==> config.mk <==
export PLATFORM = ihp-sg13g2
export DESIGN_NAME = uart_tx_arbiter_flat
export DESIGN_NICKNAME = d
export VERILOG_FILES = /design/src/rtl/uart_tx_arbiter_if.sv /design/src/rtl/uart_tx_arbiter.sv /design/src/flat_wrapper.sv
export SDC_FILE = /design/constraint.sdc
export NUM_CORES = 1
export LEC_CHECK = 0
export BUFFER_PORTS_ARGS = -buffer_cell sg13g2_buf_2
export CORE_UTILIZATION = 49
export DETAILED_ROUTE_END_ITERATION = 12
export GPL_ROUTABILITY_DRIVEN = 0
export PLACE_DENSITY = 0.81
export SYNTH_ARGS = -nofsm -noshare
export SYNTH_HDL_FRONTEND = slang
export SYNTH_SLANG_ARGS = --single-unit
==> constraint.sdc <==
create_clock -name clk -period 1.3 [get_ports clk]
set_input_delay 0.195 -clock clk [delete_from_list [all_inputs] [get_ports clk]]
set_output_delay 0.195 -clock clk [all_outputs]
set_load 0.01 [all_outputs]
==> src/rtl/uart_tx_arbiter_if.sv <==
// ---------------------------------------------------------------------------
// uart_tx_arbiter_if
// Purpose: bundles the requester handshake and the uart_tx handshake that
//          connect the byte producers, the arbiter and the shared transmitter.
// Signals:
//   req_valid  NUM_REQ            per-requester byte available
//   req_data   NUM_REQ*DATA_BITS  requester i byte at [i*DATA_BITS +: DATA_BITS]
//   req_ready  NUM_REQ            one-hot pulse, byte of requester i captured
//   tx_valid   1                  valid towards uart_tx
//   tx_data    DATA_BITS          byte towards uart_tx, stable while tx_valid
//   tx_ready   1                  ready from uart_tx
//   grant_id   ID_W               current/last granted requester
//   busy       1                  arbiter not idle
// Modports:
//   slave  - the arbiter itself
//   master - the surroundings (producers + uart_tx)
// ---------------------------------------------------------------------------
interface uart_tx_arbiter_if #(
  parameter int NUM_REQ   = 4,
  parameter int DATA_BITS = 8
);

  localparam int ID_W = (NUM_REQ > 1) ? $clog2(NUM_REQ) : 1;

  logic [NUM_REQ-1:0]           req_valid;
  logic [NUM_REQ*DATA_BITS-1:0] req_data;
  logic [NUM_REQ-1:0]           req_ready;
  logic                         tx_valid;
  logic [DATA_BITS-1:0]         tx_data;
  logic                         tx_ready;
  logic [ID_W-1:0]              grant_id;
  logic                         busy;

  modport slave (
    input  req_valid, req_data, tx_ready,
    output req_ready, tx_valid, tx_data, grant_id, busy
  );

  modport master (
    output req_valid, req_data, tx_ready,
    input  req_ready, tx_valid, tx_data, grant_id, busy
  );

endinterface

==> src/rtl/uart_tx_arbiter.sv <==
// ---------------------------------------------------------------------------
// uart_tx_arbiter
// Purpose: shares one uart_tx transmitter between NUM_REQ byte producers.
//          Round-robin grant with bounded bursts (MAX_BURST bytes per grant),
//          one byte captured per grant into a holding register, and the next
//          byte released only after uart_tx reports the frame finished.
// Ports:
//   clk    in  system clock
//   rst_n  in  asynchronous active-low reset
//   bus    uart_tx_arbiter_if.slave (requester and uart_tx handshakes,
//          grant_id, busy)
// Optional feature:
//   UART_ARB_ID_PREFIX_EN - when defined, every new grant out of IDLE first
//   sends a header byte {1'b1, zero-pad, grant_id}; burst continuations send
//   no header and the header does not count against MAX_BURST.
// ---------------------------------------------------------------------------
module uart_tx_arbiter #(
  parameter int NUM_REQ   = 4,
  parameter int DATA_BITS = 8,
  parameter int MAX_BURST = 4
) (
  input  logic                clk,
  input  logic                rst_n,
  uart_tx_arbiter_if.slave    bus
);

  localparam int ID_W  = (NUM_REQ > 1) ? $clog2(NUM_REQ) : 1;
  localparam int CNT_W = $clog2(MAX_BURST + 1);
  localparam int SUM_W = ID_W + 1;

  typedef enum logic [1:0] {
    IDLE   = 2'd0,
    LAUNCH = 2'd1,
    DRAIN  = 2'd2
  } state_e;

  state_e               state_q, state_d;
  logic [ID_W-1:0]      ptr_q, ptr_d;
  logic [ID_W-1:0]      grant_q, grant_d;
  logic [CNT_W-1:0]     cnt_q, cnt_d;
  logic [DATA_BITS-1:0] hold_q, hold_d;
  logic [NUM_REQ-1:0]   ready_q, ready_d;

  logic                 pickFound;
  logic [ID_W-1:0]      pickIdx;
  logic [DATA_BITS-1:0] pickData;
  logic [DATA_BITS-1:0] grantData;
  logic [SUM_W-1:0]     sum;

`ifdef UART_ARB_ID_PREFIX_EN
  logic                 hdr_q, hdr_d;
  logic [DATA_BITS-1:0] hdrByte;
`endif

  // Round-robin search: first valid requester at or after the pointer,
  // wrapping from NUM_REQ-1 back to 0. The extra sum bit keeps ptr+k from
  // overflowing before the wrap subtraction.
  always_comb begin
    pickFound = 1'b0;
    pickIdx   = '0;
    pickData  = '0;
    sum       = '0;
    for (int k = 0; k < NUM_REQ; k++) begin
      sum = {1'b0, ptr_q} + SUM_W'(k);
      if (sum >= SUM_W'(NUM_REQ)) begin
        sum = sum - SUM_W'(NUM_REQ);
      end
      if (!pickFound && bus.req_valid[sum[ID_W-1:0]]) begin
        pickFound = 1'b1;
        pickIdx   = sum[ID_W-1:0];
        pickData  = bus.req_data[int'(sum[ID_W-1:0])*DATA_BITS +: DATA_BITS];
      end
    end
  end

  // Byte offered by the requester currently holding the grant, used when a
  // burst continues straight out of DRAIN.
  always_comb begin
    grantData = bus.req_data[int'(grant_q)*DATA_BITS +: DATA_BITS];
  end

  // Next-state logic. IDLE grants only when uart_tx is ready; LAUNCH holds
  // tx_valid until uart_tx drops ready (frame started); DRAIN waits for the
  // frame to end, then either continues the burst or rotates the pointer.
  always_comb begin
    state_d = state_q;
    ptr_d   = ptr_q;
    grant_d = grant_q;
    cnt_d   = cnt_q;
    hold_d  = hold_q;
    ready_d = '0;
`ifdef UART_ARB_ID_PREFIX_EN
    hdr_d   = hdr_q;
`endif
    case (state_q)
      IDLE: begin
        if (pickFound && bus.tx_ready) begin
          ready_d[pickIdx] = 1'b1;
          hold_d           = pickData;
          grant_d          = pickIdx;
          cnt_d            = CNT_W'(1);
          state_d          = LAUNCH;
`ifdef UART_ARB_ID_PREFIX_EN
          hdr_d            = 1'b1;
`endif
        end
      end
      LAUNCH: begin
        if (!bus.tx_ready) begin
          state_d = DRAIN;
        end
      end
      DRAIN: begin
        if (bus.tx_ready) begin
`ifdef UART_ARB_ID_PREFIX_EN
          // Header just went out: send the byte already held, no new capture.
          if (hdr_q) begin
            hdr_d   = 1'b0;
            state_d = LAUNCH;
          end else
`endif
          if (bus.req_valid[grant_q] && (cnt_q < CNT_W'(MAX_BURST))) begin
            ready_d[grant_q] = 1'b1;
            hold_d           = grantData;
            cnt_d            = cnt_q + CNT_W'(1);
            state_d          = LAUNCH;
          end else begin
            ptr_d   = (grant_q == ID_W'(NUM_REQ - 1)) ? '0 : grant_q + ID_W'(1);
            cnt_d   = '0;
            state_d = IDLE;
          end
        end
      end
      default: begin
        state_d = IDLE;
      end
    endcase
  end

  // State register. Reset drops any byte in flight; nothing is retried.
  always_ff @(posedge clk or negedge rst_n) begin
    if (!rst_n) begin
      state_q <= IDLE;
      ptr_q   <= '0;
      grant_q <= '0;
      cnt_q   <= '0;
      hold_q  <= '0;
      ready_q <= '0;
`ifdef UART_ARB_ID_PREFIX_EN
      hdr_q   <= 1'b0;
`endif
    end else begin
      state_q <= state_d;
      ptr_q   <= ptr_d;
      grant_q <= grant_d;
      cnt_q   <= cnt_d;
      hold_q  <= hold_d;
      ready_q <= ready_d;
`ifdef UART_ARB_ID_PREFIX_EN
      hdr_q   <= hdr_d;
`endif
    end
  end

`ifdef UART_ARB_ID_PREFIX_EN
  // Header byte: MSB set, requester id in the low bits, zeros between.
  always_comb begin
    hdrByte                = '0;
    hdrByte[DATA_BITS-1]   = 1'b1;
    hdrByte[ID_W-1:0]      = grant_q;
  end
  assign bus.tx_data = hdr_q ? hdrByte : hold_q;
`else
  assign bus.tx_data = hold_q;
`endif

  assign bus.tx_valid  = (state_q == LAUNCH);
  assign bus.req_ready = ready_q;
  assign bus.grant_id  = grant_q;
  assign bus.busy      = (state_q != IDLE);

endmodule
==> src/flat_wrapper.sv <==
// flat-port wrapper written by rule: the top's interface ports become plain ports
module uart_tx_arbiter_flat 
#(
  parameter int NUM_REQ   = 4,
  parameter int DATA_BITS = 8,
  parameter int MAX_BURST = 4
)
  (clk, rst_n, bus_req_valid, bus_req_data, bus_tx_ready, bus_req_ready, bus_tx_valid, bus_tx_data, bus_grant_id, bus_busy);
  uart_tx_arbiter_if #(.NUM_REQ(NUM_REQ), .DATA_BITS(DATA_BITS)) bus_i ();
  input  logic clk;
  input  logic rst_n;
  input wire logic [$bits(bus_i.req_valid)-1:0] bus_req_valid;
  input wire logic [$bits(bus_i.req_data)-1:0] bus_req_data;
  input wire logic [$bits(bus_i.tx_ready)-1:0] bus_tx_ready;
  output wire logic [$bits(bus_i.req_ready)-1:0] bus_req_ready;
  output wire logic [$bits(bus_i.tx_valid)-1:0] bus_tx_valid;
  output wire logic [$bits(bus_i.tx_data)-1:0] bus_tx_data;
  output wire logic [$bits(bus_i.grant_id)-1:0] bus_grant_id;
  output wire logic [$bits(bus_i.busy)-1:0] bus_busy;
  assign bus_i.req_valid = bus_req_valid;
  assign bus_i.req_data = bus_req_data;
  assign bus_i.tx_ready = bus_tx_ready;
  assign bus_req_ready = bus_i.req_ready;
  assign bus_tx_valid = bus_i.tx_valid;
  assign bus_tx_data = bus_i.tx_data;
  assign bus_grant_id = bus_i.grant_id;
  assign bus_busy = bus_i.busy;
  uart_tx_arbiter #(.NUM_REQ(NUM_REQ), .DATA_BITS(DATA_BITS), .MAX_BURST(MAX_BURST)) u_core (.clk(clk), .rst_n(rst_n), .bus(bus_i));
endmodule
==> impl_results.md <==
* Mapped Area at about 3200 sq um
* Synthesis-to-layout area growth at 24.6%
* Number of max-fanout violations in the final report at 0
* Endpoint of the worst register-to-register path: u_core.bus.tx_data[6]
* Initial core utilization at a little over 50%
* Area enclosed by the die boundary at between 10000 and 15000 sq um
* Global-route usage over all layers at 7.70%
* Ordered cell list for the critical path: mux4_1 > nand2_2 > nor2_2 > o21ai_1 > buf_4 > buf_2 > nor4_1 > a221oi_1
* Number of buffers added on ports at 54
* Pre-Repair DR Iteration Count at 4
* Portion of the post-synthesis area used by sequential elements at a little under a third
* Cell internal power dissipation at roughly 2.3 mW
* Origin of the worst min-delay path: bus_tx_ready
* Setup repair after global routing missed its margin: true
* Share of total power consumed by net switching at around 34%
* Worst path max stage delay at 0.24 ns
* Post-route ant nets at 0
* Via density at 6.51
* Total Routed Length at 7760 microns
* Antenna violations before repair at 0
* Net switching power of the design at ~1.2 mW
* H-tree levels at 2
* Sinks on the clock net at 21
* Clock latency at the later pin of the worst-skew pair at around 0.19 ns
* Worst hold-check path type: in2reg
* Floorplan die width at 116 microns
* Comb pwr share at 53.3%
* Max-slew violation count at 0
* Most common cell after layout, fill and taps aside: buf_2
* Antenna Cells at 0
* Max frequency at approximately 800 MHz
* Number of global-route vias before repair at 1980
* Post-Layout Cell Count at ~300
* Max Buffers Root-to-Sink at 2
* Total core area at roughly 6400 sq um
* Number of max-cap violations at 0
* RR Startpoint: u_core.bus.grant_id[0]
* Final design instance area without fill at roughly 4000 sq um
* Arrival @ worst endpoint at approximately 1.3 ns
* Number of tapcells at 0
* Data required time at the worst endpoint at around 1.4 ns
* Num CTS Buffers at 5
* Worst-path clk slew at 0.05 ns
* Total power of the final layout at approximately 3.5 mW
* Placed Cells at about 280
* Die height at approximately 120 microns
* Maximum fanout along the worst path at 8
* Num ports at between 50 and 60
* Pin count of the biggest net entering global routing at 9
* Cell with the largest stage delay on the worst path: mux4_1
* Number of setup violations in the final report at 0
* Total power per unit cell area at between 800 and 900 nW/um^2
* Net count after synthesis at 250
* Warnings, synthesis at 1
* Cell type group with the largest total delay on the critical path: simple AND/OR/NAND/NOR gates
* Period Utilization, post-route at about 96%
* R2r worst-path depth at 8
* NumNets Final at about 340
* DRC violation count after routing at 0
* Post-synthesis sequential element count at 21
* Critical path endpoint category: flop
* Detailed placer's ending HPWL at approximately 6100 microns
* Initial DRC Count at around 150
* Critical Path Start Type: flop
* Total overflow reported by the global router at 0
* Min-Delay Endpoint: u_core.state_q[1]
* Most frequent cells in the layout: buf_2, buf_1, inv_1
* Number of buffers and inverters on the critical path at 2
* Leakage power at approximately 170 nW
* Final routed wire length divided by cell count at approximately 26 microns
* Crit Path Category: reg2reg
* Worst reg-to-reg setup slack at around 0.053 ns
* Final hold viol count at 0
* Post-synthesis instance total at around 210
* Portion of total power attributed to the clock network at 8.5%
* Count of vias placed by the detailed router at slightly below 2k
* Fraction of layout cells with a size suffix above 1 at 27.6%
* Final min period at approximately 1.2 ns
* Actual slew at the worst max-slew pin at approximately 0.24 ns
* Number of different library cells in the post-synthesis netlist at 30
* Share of power burned in registers at roughly two fifths
* Clock tree from TritonCTS: done
* Post-place instance area at 3770 sq um
* Root buffer cell: buf_4
* Number of placement rows at 21
* Worst slew margin at around nine tenths
* Max Clock Skew at 0.00754 ns
* Wire length of the first global-routing pass at approximately 12000 microns
* Worst Hold Path Cells at 2
* Mean cell area of the mapped netlist at between 15 and 20 sq um
* Worst-case vdd ir drop at between 6 and 7 mV
* Status: complete, no violations
==> state kept, by name (all words and copies together) (netlist names) <==
name                  count
u_core.bus.grant_id       2
u_core.cnt_q              3
u_core.bus.req_ready      4
u_core.ptr_q              2
u_core.state_q            2
u_core.bus.tx_data        8
==> stage by stage <==
stage	utilization [%]	setup TNS, ns	hold slack (ns)	setup slack, ns
2_1_floorplan	-	0	0.248	0.0752
3_3_place_gp	59.0	-0.107	0.293	-0.0408
3_5_place_dp	59.0	-0.263	0.296	-0.0684
4_1_cts	60.9	0	0.172	0.00185
5_1_grt	62.6	-0.0692	0.189	-0.0327
6_report	62.6	0	0.180	0.0527
==> worst max-delay path by stage <==
stage | start | end | slack (ns) | depth (start not counted)
6_report | u_core.bus.grant_id[0] | u_core.bus.tx_data[6] | 0.05 | 8
5_1_grt | u_core.bus.grant_id[0] | u_core.bus.tx_data[0] | -0.03 | 8
4_1_cts | u_core.ptr_q[0] | u_core.bus.tx_data[6] | 0.002 | 8
3_5_place_dp | bus_req_valid[2] | u_core.bus.tx_data[5] | -0.07 | 8
3_3_place_gp | bus_req_valid[2] | u_core.bus.tx_data[7] | -0.04 | 8
2_1_floorplan | u_core.bus.grant_id[0] | u_core.bus.tx_data[4] | 0.08 | 9
==> routing by layer <==
layer | track usage, % | vias up | wire length (microns)
Metal5 | 0 | - | 0
Metal2 | 20.1 | 893 | 4040
Metal4 | 0 | 0 | 392
Metal1 | - | 987 | -
Metal3 | 11.8 | 79 | 3330
==> area by class of cell <==
class,count,area (sq um)
Fill cell,348,2390
Multi-Input combinational cell,146,1830
Sequential cell,21,1030
Timing Repair Buffer,101,918
Inverter,25,138
Clock buffer,5,72.6
Clock inverter,3,16.3
==> cell families after synthesis <==
family                    Yosys count  share of synthesized area [%]
buffers and inverters              44                           12.2
AOI/OAI and AO/OA                  63                           23.2
DFF                                21                           32.0
xor gates and xnor gates            1                          0.451
muxes                               9                           10.7
and+or+nand+nor                    73                           21.5
==> power groups by stage <==
stage / logic (mW) / clock network (mW) / registers, mW
detailed placement: 1.75 / 0 / 1.35
finish: 1.89 / 0.302 / 1.35
floorplan: 1.25 / 0 / 1.34
CTS: 1.79 / 0.307 / 1.34
global placement: 1.71 / 0 / 1.34
global route: 2.06 / 0.335 / 1.37
==> worst reg2reg max path, stage by stage (launching register included) <==
cell	delay [ns]
dfrbpq_2	0.20
mux4_1	0.24
nand2_2	0.08
nor2_2	0.07
o21ai_1	0.07
buf_4	0.11
buf_2	0.10
nor4_1	0.15
a221oi_1	0.10
==> Yosys cell counts, drive strengths merged <==
library cell	number	share of area [%]
a21o	18	7.1
and4	1	0.45
nand2b	4	1.1
a22oi	9	3.0
a221oi	17	7.7
nor4	10	3.7
inv	25	4.2
and2	8	2.3
or2	1	0.28
nand3	6	1.7
nor2b	5	1.4
mux4	9	11
nand3b	1	0.39
nor2	7	1.7
o21ai	11	3.1
nand2	9	2.1
xor2	1	0.45
and3	1	0.39
a21oi	8	2.3
nor3	19	5.6
buf	19	8.0
nand4	1	0.34
dfrbpq	21	32
==> repair_timing <==
item	CTS	global route
pin swaps	1	4
resized for setup	1	11
gates cloned	0	0
hold buffers	0	0
setup buffers	2	8
endpoints found under the setup margin	4	8
(Power assumes the default switching activity.)
